File: src/rtl/piso_serializer.sv
// Parallel-in/serial-out shifter with valid/ready load, strobe-timed bits,
// selectable bit order, idle line level and back-to-back reload.
module piso_serializer #(
  parameter int WIDTH      = 8,
  parameter bit LSB_FIRST  = 1'b1,
  parameter bit IDLE_LEVEL = 1'b1,
  parameter int CW         = $clog2(WIDTH)
) (
  input  logic             CLK,
  input  logic             RESETN,
  input  logic             CE,
  input  logic [WIDTH-1:0] PI,
  input  logic             VALID,
  output logic             READY,
  input  logic             SI,
  output logic             O,
  output logic             BUSY,
  output logic             DONE,
  output logic [CW-1:0]    COUNT
);

  typedef enum logic {IDLE, SHIFT} state_t;

  localparam logic [CW-1:0] LAST = CW'(WIDTH - 1);

  state_t           state, state_nxt;
  logic [WIDTH-1:0] shreg, shreg_nxt;
  logic [CW-1:0]    cnt, cnt_nxt;
  logic             done_nxt;
  logic             last_bit;
  logic             load;

  // Move the register one place toward the output end, SI entering behind.
  function automatic logic [WIDTH-1:0] shift_in(input logic [WIDTH-1:0] v,
                                                input logic s);
    if (LSB_FIRST) shift_in = {s, v[WIDTH-1:1]};
    else           shift_in = {v[WIDTH-2:0], s};
  endfunction

  assign last_bit = (state == SHIFT) && CE && (cnt == LAST);
  assign READY    = RESETN && ((state == IDLE) || last_bit);
  assign load     = VALID && READY;

  assign O     = (state == SHIFT) ? (LSB_FIRST ? shreg[0] : shreg[WIDTH-1])
                                  : IDLE_LEVEL;
  assign BUSY  = (state == SHIFT);
  assign COUNT = cnt;

  always_comb begin
    state_nxt = state;
    shreg_nxt = shreg;
    cnt_nxt   = cnt;
    done_nxt  = 1'b0;
    if (load) begin
      // A reload on the last-bit edge still reports completion of the old word.
      shreg_nxt = PI;
      cnt_nxt   = '0;
      state_nxt = SHIFT;
      done_nxt  = last_bit;
    end else if ((state == SHIFT) && CE) begin
      shreg_nxt = shift_in(shreg, SI);
      if (cnt == LAST) begin
        cnt_nxt   = '0;
        state_nxt = IDLE;
        done_nxt  = 1'b1;
      end else begin
        cnt_nxt = cnt + CW'(1);
      end
    end
  end

  always_ff @(posedge CLK or negedge RESETN) begin
    if (!RESETN) begin
      state <= IDLE;
      shreg <= '0;
      cnt   <= '0;
      DONE  <= 1'b0;
    end else begin
      state <= state_nxt;
      shreg <= shreg_nxt;
      cnt   <= cnt_nxt;
      DONE  <= done_nxt;
    end
  end

endmodule

File: config.mk
export PLATFORM = ihp-sg13g2
export DESIGN_NAME = piso_serializer
export DESIGN_NICKNAME = d
export VERILOG_FILES = /design/src/rtl/piso_serializer.sv
export SDC_FILE = /design/constraint.sdc
export NUM_CORES = 1
export LEC_CHECK = 0
export BUFFER_PORTS_ARGS = -buffer_cell sg13g2_buf_4
export CORE_AREA = 30 30 93 96
export DETAILED_ROUTE_END_ITERATION = 12
export DIE_AREA = 0 0 123 126
export SYNTH_ARGS = -nofsm -noshare
export SYNTH_HDL_FRONTEND = slang
export SYNTH_SLANG_ARGS = --single-unit
File: constraint.sdc
create_clock -name CLK -period 1.35 [get_ports CLK]
set_clock_uncertainty 0.2 [all_clocks]
set_input_delay 0.2025 -clock CLK [delete_from_list [all_inputs] [get_ports CLK]]
set_output_delay 0.2025 -clock CLK [all_outputs]
set_load 0.01 [all_outputs]
# Yosys cells after proc, flatten, opt, wreduce, memory -nomap -nowiden
# Cells that the tools add are included.
dict set report totals {
  ff_bits 13
  word_cells 27
  out_inout_bits 7
  input_bits 13
}
dict set report classes {
  n_eq_ne 1
  n_reduce_logical 8
  n_bitwise 1
  mux 12
  n_addsub 1
}
# op n
set op_table {}
lappend op_table {{8-bit 2-to-1 mux} 2}
lappend op_table {{3-bit 2-to-1 mux} 3}
lappend op_table {{1-bit 2-to-1 mux} 7}
lappend op_table {{1-bit logical AND} 4}
lappend op_table {{2-bit nonzero test} 2}
lappend op_table {{3-bit by 1-bit adder with 3-bit output (second input constant)} 1}
lappend op_table {{3-bit equality test (second input constant)} 1}
lappend op_table {{2-bit AND reduction} 1}
lappend op_table {{1-bit logical OR} 1}
lappend op_table {{1-bit inverter} 1}

# Logic depth before layout (Yosys ltp)
# Gate-level depths: netlist of run 1.
dict set report logic_depth {
  word_depth 7
  depth_mapped 4
  mapped_depth_nobuf 3
}

# Worst setup path after synthesis of run 1
# No wires, ideal clock.
dict set report synth_timing {
  kind {register to register}
  start {register cnt[0], in the netlist COUNT[0]}
  end {register shreg[1]}
  arrival_ns 0.825
  setup_ns 0.122
  path_slack_ns 0.204
  stages_incl_launch_ff 4
  period_less_slack_ns 1.146
  n_path_buf 0
  t_required_ns 1.028
  cell_sequence {dfrbpq_1 -> nand4_1 -> a21oi_2 -> mux2_1}
}
dict set report synth_between {
  elab_chain_len 6
  word_cells_on_any_way 7
  cone_classes {eq/ne: 1; mux: 1; reduce/logical: 5}
}
# element line
set synth_rtl {}
lappend synth_rtl {{start, declared} 28} ;# logic [CW-1:0] cnt, cnt_nxt;
lappend synth_rtl {{start signal, assigned} 81} ;# cnt <= cnt_nxt;
lappend synth_rtl {{3-bit equality test (*)} 40} ;# assign last_bit = (state == SHIFT) && CE && (cnt == LAST);
lappend synth_rtl {{1-bit logical AND (*)} 40}
lappend synth_rtl {{1-bit logical OR (*)} 41} ;# assign READY = RESETN && ((state == IDLE) || last_bit);
lappend synth_rtl {{1-bit logical AND (*)} 41}
lappend synth_rtl {{1-bit logical AND (*)} 42} ;# assign load = VALID && READY;
lappend synth_rtl {{8-bit 2-to-1 mux or 2-bit nonzero test (tied branches)} --}
lappend synth_rtl {{end signal, assigned} 80} ;# shreg <= shreg_nxt;
lappend synth_rtl {{end, declared} 27} ;# logic [WIDTH-1:0] shreg, shreg_nxt;
# Mark *: on every way between the ends. The rest lies on a longest branch, timed or not.
# A chain may end at the register's enable or synchronous reset.

# Worst setup path in the final report of run 1
dict set report layout_timing {
  start {register cnt[0], in the netlist COUNT[0]}
  end {output READY}
}
dict set report layout_between {
  elab_chain_len 4
}
# element line
set layout_rtl {}
lappend layout_rtl {{3-bit equality test} 40}
lappend layout_rtl {{1-bit logical AND} 40}
lappend layout_rtl {{1-bit logical OR} 41}
lappend layout_rtl {{1-bit logical AND} 41}
lappend layout_rtl {{end, declared} 14} ;# output logic READY,
# No other way between the ends.

==> impl_metrics.env, run 1 <==
export IMPL_synth_area_top_cells="sg13g2_dfrbpq_1 54%, sg13g2_mux2_1 28%, sg13g2_nand2_1 3.1%, sg13g2_xnor2_1 2.5%, sg13g2_and2_1 2.3%"
export IMPL_antenna_cells=0
export IMPL_synth_most_common_cell="sg13g2_mux2_1"
export IMPL_detailroute_via_count=456
export IMPL_worst_path_max_delay_cell="sg13g2_dfrbpq_1"
export IMPL_ant_nets=0
export IMPL_core_box_area_mm2=0.00401
export IMPL_initial_core_util_pct=29.5
export IMPL_syn_mean_instance_area_um2=22.8
export IMPL_rsz_0062_raised_after_global_routing="false"
export IMPL_post_synthesis_to_final_layout_area_growth_pct=29.1
export IMPL_num_nets_final=95
export IMPL_min_period_over_period_pct=91.3
export IMPL_route_detailed_drc=0
export IMPL_critPathCaptureType="primary output"
export IMPL_report_final_slew_viol_count=0
export IMPL_clkLatencyLatePin_ps=170
export IMPL_ir_worst_vdd_v=0.00655
export IMPL_timing_final_ws_setup_ps=117
export IMPL_tightest_slew_ps=254
export IMPL_grtUsageTotal_pct=2.13
export IMPL_n_tap_cell=0
export IMPL_maxCapViolations=0
export IMPL_fin_tns_setup_ps=0
export IMPL_most_area_hungry_cell_type_in_the_yosys_netlist="sg13g2_dfrbpq_1"
export IMPL_cts_buffers=3
export IMPL_critical_path_max_fanout=2
export IMPL_clock_pin_transition_on_the_worst_setup_and_hold_timing_paths_ps=70
export IMPL_share_of_cells_above_drive_strength_1_pct=30.9
export IMPL_worst_setup_path_start_kind="register"
export IMPL_filler_cell_count=265
export IMPL_status="finished clean"
export IMPL_achievable_frequency_mhz=811
export IMPL_clock_tree_from_tritoncts="built"
export IMPL_netlist_cell_type_count=14
export IMPL_dp_hpwl_mm=1.85
export IMPL_ys_dominant_reg_cell="sg13g2_dfrbpq_1"
export IMPL_ys_ff_latch=13
export IMPL_grt_overflow_total=0
export IMPL_floorplan_die_height_um=126
export IMPL_detail_route_vias_per_cell=5.63
export IMPL_area_sequential_um2=637
export IMPL_required_arrival_time_at_the_worst_endpoint_ps=950
export IMPL_htreeDepth=1
export IMPL_clock_sink_count=13
export IMPL_finalWeightedCongestion=0.512
export IMPL_power_per_cell_area_mw_per_mm2=980
export IMPL_multi_input_area_um2=524
export IMPL_first_global_vias=529
export IMPL_hold_class="in2reg"
export IMPL_worst_relative_slew_slack_pct=89.9
export IMPL_place_port_buffers=19
export IMPL_cp_cell_sequence="nand4_1 > nand2_1 > and2_1 > buf_4"
export IMPL_yosysTopAreaCellShare_pct=53.8
export IMPL_finalSetupViolCount=0
export IMPL_critical_path_top_delay_family="simple AND/OR/NAND/NOR gates"
export IMPL_layout_min_cycle_time_ps=1230
export IMPL_die_width_um=123
export IMPL_row_count=17
export IMPL_number_of_drc_violations_after_detailed_routing_iteration_0=45
export IMPL_synthesis_instances=52
export IMPL_total_leakage_power_nw=163
export IMPL_synth_commonest_cells="18 x sg13g2_mux2_1, 13 x sg13g2_dfrbpq_1, 5 x sg13g2_nand2_1, 3 x sg13g2_and2_1"
export IMPL_grt_first_pass_wirelength_mm=3.43
export IMPL_yosysWarnings=1
export IMPL_dp_slack_ps=105
export IMPL_cts_post_setup_buffers_inserted=0
export IMPL_synth_seq_area_share_pct=53.8
export IMPL_cts_root_buf="sg13g2_buf_2"
export IMPL_grt_max_degree=9
export IMPL_count_of_buffer_and_inverter_cells_on_the_critical_path=1
export IMPL_firstDrtPassIters=4
export IMPL_critPathArrivalTime_ps=830
export IMPL_antenna_found_initial=0
export IMPL_cts_buffer_depth=2
export IMPL_totalWireLength_mm=2.27
export IMPL_avgRoutedWirePerCell_um=28.0
export IMPL_max_fanout_violation_count=0
export IMPL_synth_cell_area_mm2=0.00118
export IMPL_die_area_mm2=0.0155
export IMPL_synthesis_nets=65
export IMPL_timing_setup_critical_path_class="reg2out"
export IMPL_finalHoldViolations=0
export IMPL_ioPinCount=20
export IMPL_critical_path_max_stage_delay_ps=210
power breakdown:
part | switching [mW] | internal, mW
sequential | 0.0609 | 0.765
clock | 0.0779 | 0.0469
combinational | 0.201 | 0.347
kinds of logic (layout without fill, tap and decap cells):
| logic type | count (synthesis) | after routing | share of synthesized area (%) |
|---|---|---|---|
| simple gates | 15 | 15 | 11.0 |
| xor+xnor | 3 | 3 | 3.68 |
| compound gates | 2 | 2 | 1.99 |
| mux | 18 | 18 | 27.6 |
| flops | 13 | 13 | 53.8 |
| buf+inv | 1 | 30 | 1.99 |
path summary, 6_finish.rpt:
path | from | end | slack (ps) | cells past startpoint
worst min-delay path | PI[2] | shreg[2]$_DFFE_PN0P_ | 10 | 2
worst min register to register | BUSY$_DFFE_PN0P_ | BUSY$_DFFE_PN0P_ | 180 | 2
worst max register to register | COUNT[0]$_DFFE_PN0P_ | shreg[3]$_DFFE_PN0P_ | 180 | 3
min in group asynchronous | RESETN | COUNT[0]$_DFFE_PN0P_ | 30 | 1
worst max-delay path | COUNT[0]$_DFFE_PN0P_ | READY | 120 | 4
max in group asynchronous | RESETN | shreg[6]$_DFFE_PN0P_ | 630 | 2
state kept, by name, indices dropped and copies added (netlist names):
register,cells
DONE,1
BUSY,1
shreg,8
COUNT,3
worst register-to-register path, stage delays in order (launching register included):
cell	delay [ps]
sg13g2_dfrbpq_1	210
sg13g2_nand4_1	170
sg13g2_a21oi_2	270
sg13g2_mux2_1	220
layer usage:
metal   part of all wire (%)  vias to the layer above  track usage [%]  routed length, µm
Metal2                    51                      204             5.53               1150
Metal4                  0.93                        0                0                 21
Metal5                     0                        -                0                  0
Metal1                     -                      250                -                  -
Metal3                    48                        2             3.29               1090
layout by cell type (no fill, tap or decap), drive strengths merged:
cell type and count:
a21oi 1, and2 3, buf 28, dfrbpq 13, dlygate4sd3 1, inv 1, mux2 18, nand2 7
nand2b 1, nand3 2, nand4 1, nor2 1, o21ai 1, xnor2 2, xor2 1
layout make-up:
class,instances,share of cell area (%)
Multi-Input combinational cell,38,34.3
Sequential cell,13,41.6
Clock buffer,3,1.78
Clock inverter,1,0.356
Timing Repair Buffer,26,21.9
what timing repair did:
item | in CTS | in global routing
gates resized for setup | 0 | 0
hold endpoints to repair | 0 | 1
hold buffers | 0 | 1
metrics by stage:
| stage | utilization (%) | hold WS (ps) | std cells | instance area [µm²] | power, mW |
|---|---|---|---|---|---|
| 2_1_floorplan | - | 99.5 | 52 | 1180 | 1.20 |
| 3_3_place_gp | 36.9 | 146 | 76 | 1480 | 1.38 |
| 3_5_place_dp | 36.9 | 151 | 76 | 1480 | 1.40 |
| 4_1_cts | 37.7 | 6.90 | 80 | 1510 | 1.52 |
| 5_1_grt | 38.1 | 0.0724 | 81 | 1530 | 1.58 |
| 6_report | 38.1 | 9.99 | 81 | 1530 | 1.50 |
No activity file was read; power rests on OpenSTA's default activity.
==> run 2: changes to the inputs <==
--- a/config.mk
+++ b/config.mk
@@ -9,6 +9,8 @@
 export CORE_AREA = 30 30 93 96
 export DETAILED_ROUTE_END_ITERATION = 12
 export DIE_AREA = 0 0 123 126
+export RECOVER_POWER = 50
 export SYNTH_ARGS = -nofsm -noshare
 export SYNTH_HDL_FRONTEND = slang
 export SYNTH_SLANG_ARGS = --single-unit
+export TNS_END_PERCENT = 20
==> run 2 against run 1 <==
Compared with the run above: clock power about the same; count of clock-buffer cells in the layout unchanged; power decreased by 0.38%; global-route usage unchanged; core utilization decreased by 0.45 points; design area decreased by 1.2%; via count unchanged; sequential share of layout area increased by 0.50 points; worst setup slack got worse by 2.7 ps; first-iteration DRC count increased by 11%; critical path type unchanged; critical endpoint unchanged; largest cell class unchanged.
==> impl_metrics.env, run 2 (same netlist as run 1, synthesis figures left out) <==
export IMPL_die_area_mm2=0.0155
export IMPL_worst_path_max_delay_cell="sg13g2_dfrbpq_1"
export IMPL_die_width_um=123
export IMPL_antenna_found_initial=0
export IMPL_min_period_over_period_pct=91.5
export IMPL_floorplan_die_height_um=126
export IMPL_n_tap_cell=0
export IMPL_critical_path_max_stage_delay_ps=210
export IMPL_finalSetupViolCount=0
export IMPL_finalHoldViolations=0
export IMPL_ant_nets=0
export IMPL_grt_overflow_total=0
export IMPL_required_arrival_time_at_the_worst_endpoint_ps=950
export IMPL_report_final_slew_viol_count=0
export IMPL_htreeDepth=1
export IMPL_timing_setup_critical_path_class="reg2out"
export IMPL_maxCapViolations=0
export IMPL_detailroute_via_count=456
export IMPL_resized_after_cts=0
export IMPL_share_of_cells_above_drive_strength_1_pct=27.2
export IMPL_worst_setup_path_start_kind="register"
export IMPL_worst_relative_slew_slack_pct=88.7
export IMPL_status="finished clean"
export IMPL_initial_core_util_pct=29.5
export IMPL_hold_class="in2reg"
export IMPL_num_nets_final=95
export IMPL_critical_path_top_delay_family="simple AND/OR/NAND/NOR gates"
export IMPL_max_fanout_violation_count=0
export IMPL_critPathArrivalTime_ps=830
export IMPL_biggest_register="shreg"
export IMPL_layout_min_cycle_time_ps=1240
export IMPL_detailed_place_area_mm2=0.00148
export IMPL_cts_post_setup_buffers_inserted=0
export IMPL_grt_max_degree=9
export IMPL_total_leakage_power_nw=164
export IMPL_final_instance_count_excl_fillers=81
export IMPL_finalWeightedCongestion=0.512
export IMPL_filler_cell_count=268
export IMPL_clock_tree_from_tritoncts="built"
export IMPL_firstDrtPassIters=4
export IMPL_cts_buffers=3
export IMPL_final_area_mm2=0.00151
export IMPL_final_common_cell="sg13g2_mux2_1"
export IMPL_worst_r2r_setup_slack_ps=120
export IMPL_rsz_0062_raised_after_global_routing="false"
export IMPL_clock_sink_count=13
export IMPL_cts_root_buf="sg13g2_buf_2"
export IMPL_fin_tns_setup_ps=0
export IMPL_clock_pin_transition_on_the_worst_setup_and_hold_timing_paths_ps=70
export IMPL_post_cts_hold_fix_bufs=0
export IMPL_ioPinCount=20
export IMPL_place_port_buffers=19
export IMPL_route_detailed_drc=0
export IMPL_achievable_frequency_mhz=810
export IMPL_first_global_vias=529
export IMPL_grt_first_pass_wirelength_mm=3.43
export IMPL_totalWireLength_mm=2.27
export IMPL_commonest_cells_after_routing_fill_and_taps_aside="18 x sg13g2_mux2_1, 17 x sg13g2_buf_4, 13 x sg13g2_dfrbpq_1"
export IMPL_placed_instances=76
export IMPL_critPathCaptureType="primary output"
export IMPL_largest_register_ffs=8
export IMPL_tightest_slew_ps=283
export IMPL_post_synthesis_to_final_layout_area_growth_pct=27.6
export IMPL_number_of_drc_violations_after_detailed_routing_iteration_0=50
export IMPL_power_total_mw=1.49
export IMPL_grtUsageTotal_pct=2.13
export IMPL_dp_hpwl_mm=1.85
export IMPL_cp_cell_sequence="nand4_1 > nand2_1 > and2_1 > buf_4"
export IMPL_count_of_buffer_and_inverter_cells_on_the_critical_path=1
export IMPL_row_count=17
export IMPL_clkLatencyLatePin_ps=170
export IMPL_core_box_area_mm2=0.00401
export IMPL_dp_slack_ps=105
export IMPL_ir_worst_vdd_v=0.00654
export IMPL_detail_route_vias_per_cell=5.63
export IMPL_antenna_cells=0
export IMPL_timing_final_ws_setup_ps=115
export IMPL_avgRoutedWirePerCell_um=28.0
export IMPL_cts_buffer_depth=2
export IMPL_power_per_cell_area_mw_per_mm2=988
export IMPL_critical_path_max_fanout=2
==> run 2: final timing paths <==
kind                                           start                   end  depth (start not counted)
worst max register to register      BUSY$_DFFE_PN0P_  shreg[4]$_DFFE_PN0P_                          4
worst min-delay path                           PI[2]  shreg[2]$_DFFE_PN0P_                          2
worst min register to register      BUSY$_DFFE_PN0P_      BUSY$_DFFE_PN0P_                          2
worst max-delay path            COUNT[0]$_DFFE_PN0P_                 READY                          4
min in group asynchronous                     RESETN  COUNT[0]$_DFFE_PN0P_                          1
max in group asynchronous                     RESETN  shreg[6]$_DFFE_PN0P_                          2
==> run 2: per-layer routing <==
layer | GRT usage, % | vias up | routed length, µm
Metal1 | - | 250 | -
Metal2 | 5.53 | 204 | 1150
Metal4 | 0 | 0 | 21
Metal3 | 3.29 | 2 | 1090
Metal5 | 0 | - | 0
==> run 2: where the power goes <==
| group | internal, mW | switching [mW] | total (mW) |
|---|---|---|---|
| clock network | 0.0469 | 0.0779 | 0.125 |
| registers | 0.765 | 0.0596 | 0.824 |
| logic | 0.343 | 0.201 | 0.544 |
==> run 2: cell type report <==
| cell class | count | area [µm²] | area share (%) |
|---|---|---|---|
| clock buffer | 3 | 27.2 | 1.80 |
| clock inverter | 1 | 5.44 | 0.360 |
| multi-input combinational | 38 | 521 | 34.5 |
| sequential | 13 | 637 | 42.1 |
| timing repair buffer | 26 | 321 | 21.2 |
==> run 2: through the flow <==
step	hold slack (ps)	utilization, %
finish	9.99	37.7
global route	0.0724	37.7
CTS	6.90	37.7
detailed placement	151	36.9
global placement	146	36.9
floorplan	99.5	-
==> run 3: changes to the inputs <==
--- a/config.mk
+++ b/config.mk
@@ -5,11 +5,13 @@
 export SDC_FILE = /design/constraint.sdc
 export NUM_CORES = 1
 export LEC_CHECK = 0
+export ABC_AREA = 1
 export BUFFER_PORTS_ARGS = -buffer_cell sg13g2_buf_4
 export CORE_AREA = 30 30 93 96
 export DETAILED_ROUTE_END_ITERATION = 12
 export DIE_AREA = 0 0 123 126
 export RECOVER_POWER = 50
+export SETUP_SLACK_MARGIN = 0.3
 export SYNTH_ARGS = -nofsm -noshare
 export SYNTH_HDL_FRONTEND = slang
 export SYNTH_SLANG_ARGS = --single-unit
==> run 3 against run 2 <==
Compared with the run above: area after synthesis rose by 11%; global-route usage rose by 0.58 points; critical endpoint is now COUNT[2]$_DFFE_PN0P_; largest cell class is now multi-input gates; register-to-register slack got worse by 80 ps; critical path depth rose by 9; fmax fell by 5.7%; non-clock buffer count rose by 21; critical path type is now reg2reg.
==> impl_metrics.env, run 3 <==
export IMPL_status="finished clean"
export IMPL_worst_relative_slew_slack_pct=91.4
export IMPL_required_arrival_time_at_the_worst_endpoint_ps=1220
export IMPL_power_per_cell_area_mw_per_mm2=857
export IMPL_post_synthesis_to_final_layout_area_growth_pct=48.0
export IMPL_dp_hpwl_mm=2.18
export IMPL_n_tap_cell=0
export IMPL_place_port_buffers=19
export IMPL_first_global_vias=760
export IMPL_clock_pin_transition_on_the_worst_setup_and_hold_timing_paths_ps=80
export IMPL_row_count=17
export IMPL_ant_nets=0
export IMPL_synth_seq_area_share_pct=48.5
export IMPL_finalWeightedCongestion=0.506
export IMPL_cts_root_buf="sg13g2_buf_2"
export IMPL_floorplan_die_height_um=126
export IMPL_post_cts_hold_fix_bufs=0
export IMPL_timing_final_ws_setup_ps=39.6
export IMPL_finalHoldViolations=0
export IMPL_ir_worst_vdd_v=0.00935
export IMPL_most_area_hungry_cell_type_in_the_yosys_netlist="sg13g2_dfrbpq_1"
export IMPL_worst_r2r_setup_slack_ps=40
export IMPL_report_final_slew_viol_count=0
export IMPL_cts_buffer_depth=2
export IMPL_routed_wl_metal3_mm=1.37
export IMPL_hold_worst_slack_ps=79.7
export IMPL_achievable_frequency_mhz=763
export IMPL_multi_input_area_um2=653
export IMPL_timing_rr_end="COUNT[2]$_DFFE_PN0P_"
export IMPL_clkLatencyLatePin_ps=180
export IMPL_syn_mean_instance_area_um2=13.8
export IMPL_hold_class="in2reg"
export IMPL_max_fanout_violation_count=0
export IMPL_grt_max_degree=9
export IMPL_antenna_found_initial=0
export IMPL_critical_path_max_fanout=5
export IMPL_avgRoutedWirePerCell_um=22.9
export IMPL_total_leakage_power_nw=144
export IMPL_ys_ff_latch=13
export IMPL_cp_cell_sequence="nand2_2 > inv_4 > nand2_2 > buf_1 > buf_1 > buf_1 > buf_2 > buf_2 > buf_1 > buf_1 > buf_2 > inv_2 > nor3_2"
export IMPL_area_sequential_um2=644
export IMPL_yosysWarnings=1
export IMPL_grt_first_pass_wirelength_mm=4.74
export IMPL_critPathLaunch="BUSY$_DFFE_PN0P_"
export IMPL_totalWireLength_mm=3.21
export IMPL_synthesis_instances=95
export IMPL_firstDrtPassIters=4
export IMPL_layout_min_cycle_time_ps=1310
export IMPL_route_layer_metal2_wl_mm=1.84
export IMPL_cp_capture_point="COUNT[2]$_DFFE_PN0P_"
export IMPL_share_of_cells_above_drive_strength_1_pct=48.6
export IMPL_die_width_um=123
export IMPL_biggest_register="shreg"
export IMPL_final_common_cell="sg13g2_nand2_2"
export IMPL_synth_commonest_cells="35 x sg13g2_nand2_1, 13 x sg13g2_dfrbpq_1, 9 x sg13g2_inv_1, 9 x sg13g2_nand3_1, 8 x sg13g2_nand4_1"
export IMPL_ys_dominant_reg_cell="sg13g2_dfrbpq_1"
export IMPL_num_nets_final=154
export IMPL_filler_cell_count=244
export IMPL_final_instance_count_excl_fillers=140
export IMPL_number_of_drc_violations_after_detailed_routing_iteration_0=29
export IMPL_route_metal4_wl_um=7
export IMPL_critPathCaptureType="register"
export IMPL_grtUsageTotal_pct=2.71
export IMPL_worst_setup_path_start_kind="register"
export IMPL_ioPinCount=20
export IMPL_dp_slack_ps=67.7
export IMPL_crit_path_frequent_cell="sg13g2_buf_1"
export IMPL_regToRegStartpoint="BUSY$_DFFE_PN0P_"
export IMPL_min_period_over_period_pct=97.1
export IMPL_netlist_cell_type_count=17
export IMPL_maxCapViolations=0
export IMPL_synth_most_common_cell="sg13g2_nand2_1"
export IMPL_synth_area_top_cells="sg13g2_dfrbpq_1 49%, sg13g2_nand2_1 19%, sg13g2_nand4_1 6.6%, sg13g2_nand3_1 6.2%, sg13g2_inv_1 3.7%"
export IMPL_worstRegToRegCells=13
export IMPL_detailroute_via_count=725
export IMPL_worst_path_max_delay_cell="sg13g2_dfrbpq_2"
export IMPL_yosysTopAreaCellShare_pct=48.5
export IMPL_detail_route_vias_per_cell=5.18
export IMPL_cts_buffers=3
export IMPL_synth_cell_area_mm2=0.00131
export IMPL_rsz_0062_raised_after_global_routing="true"
export IMPL_initial_core_util_pct=32.7
export IMPL_route_detailed_drc=0
export IMPL_synthesis_nets=108
export IMPL_htreeDepth=1
export IMPL_post_route_util_pct=48.4
export IMPL_clock_tree_from_tritoncts="built"
export IMPL_placed_instances=119
export IMPL_clock_sink_count=13
export IMPL_tightest_slew_ps=215
export IMPL_largest_register_ffs=8
export IMPL_timing_setup_critical_path_class="reg2reg"
export IMPL_grt_overflow_total=0
export IMPL_commonest_cells_after_routing_fill_and_taps_aside="27 x sg13g2_nand2_2, 20 x sg13g2_buf_1, 18 x sg13g2_buf_4"
export IMPL_core_box_area_mm2=0.00401
export IMPL_finalSetupViolCount=0
export IMPL_critical_path_max_stage_delay_ps=210
export IMPL_critPathArrivalTime_ps=1180
export IMPL_antenna_cells=0
export IMPL_die_area_mm2=0.0155
==> run 3: cell count changes after synthesis, moves of 3 or more <==
cell            change
sg13g2_nand3_1      +7
sg13g2_nand4_1      +7
sg13g2_inv_1        +9
sg13g2_nand2_1     +30
sg13g2_nor2b_1      +3
sg13g2_mux2_1      -18
==> run 3: cell type report <==
type                    instances  area share, %
multi-input cells              65           33.6
repair buffers                 47           27.4
clock inverters                 1          0.280
clock buffers                   3           1.40
inverters                      11           4.11
flip-flops and latches         13           33.2
==> run 3: logic make-up after synthesis <==
kind of cell    Yosys count  synth area share (%)
flops                    13                  48.5
buf+inv                  17                  10.2
compound gates            1                 0.692
simple gates             64                  40.5
==> run 3: worst max-delay path, delay by kind of cell (launching register included) <==
| family | cells | cell delay, ps |
|---|---|---|
| buf+inv | 10 | 600 |
| flops | 1 | 210 |
| simple gates | 3 | 180 |
==> run 3: metal layers <==
metal / GRT usage (%) / part of all wire (%) / vias to the layer above
Metal5: 0 / 0 / -
Metal3: 4.64 / 43 / 4
Metal1: - / - / 399
Metal4: 0 / 0.22 / 0
Metal2: 6.42 / 57 / 322
==> run 3: power by group <==
group          internal, mW  switching [mW]
clock                0.0470          0.0807
combinational         0.377           0.330
sequential            0.769          0.0606
total                  1.19           0.472
==> run 3: metrics by stage <==
stage               instance area, µm²  total power [mW]  TNS (ps)
floorplan                         1320              1.11         0
global placement                  1610              1.31         0
detailed placement                1610              1.32         0
CTS                               1770              1.52         0
global route                      1940              1.77     -35.2
finish                            1940              1.66         0
==> run 3: repair_timing <==
action,CTS,global route
cloned,0,0
setup endpoints to repair,13,17
pin swaps,3,13
resized for setup,7,40
setup buffers,13,4
==> run 3: worst min-delay path by stage <==
stage,startpoint,to,cells after the start
detailed placement,shreg[0]$_DFFE_PN0P_,shreg[0]$_DFFE_PN0P_,2
global placement,shreg[3]$_DFFE_PN0P_,shreg[3]$_DFFE_PN0P_,2
floorplan,shreg[0]$_DFFE_PN0P_,shreg[0]$_DFFE_PN0P_,2
CTS,SI,shreg[7]$_DFFE_PN0P_,5
finish,SI,shreg[7]$_DFFE_PN0P_,5
global route,SI,shreg[7]$_DFFE_PN0P_,5
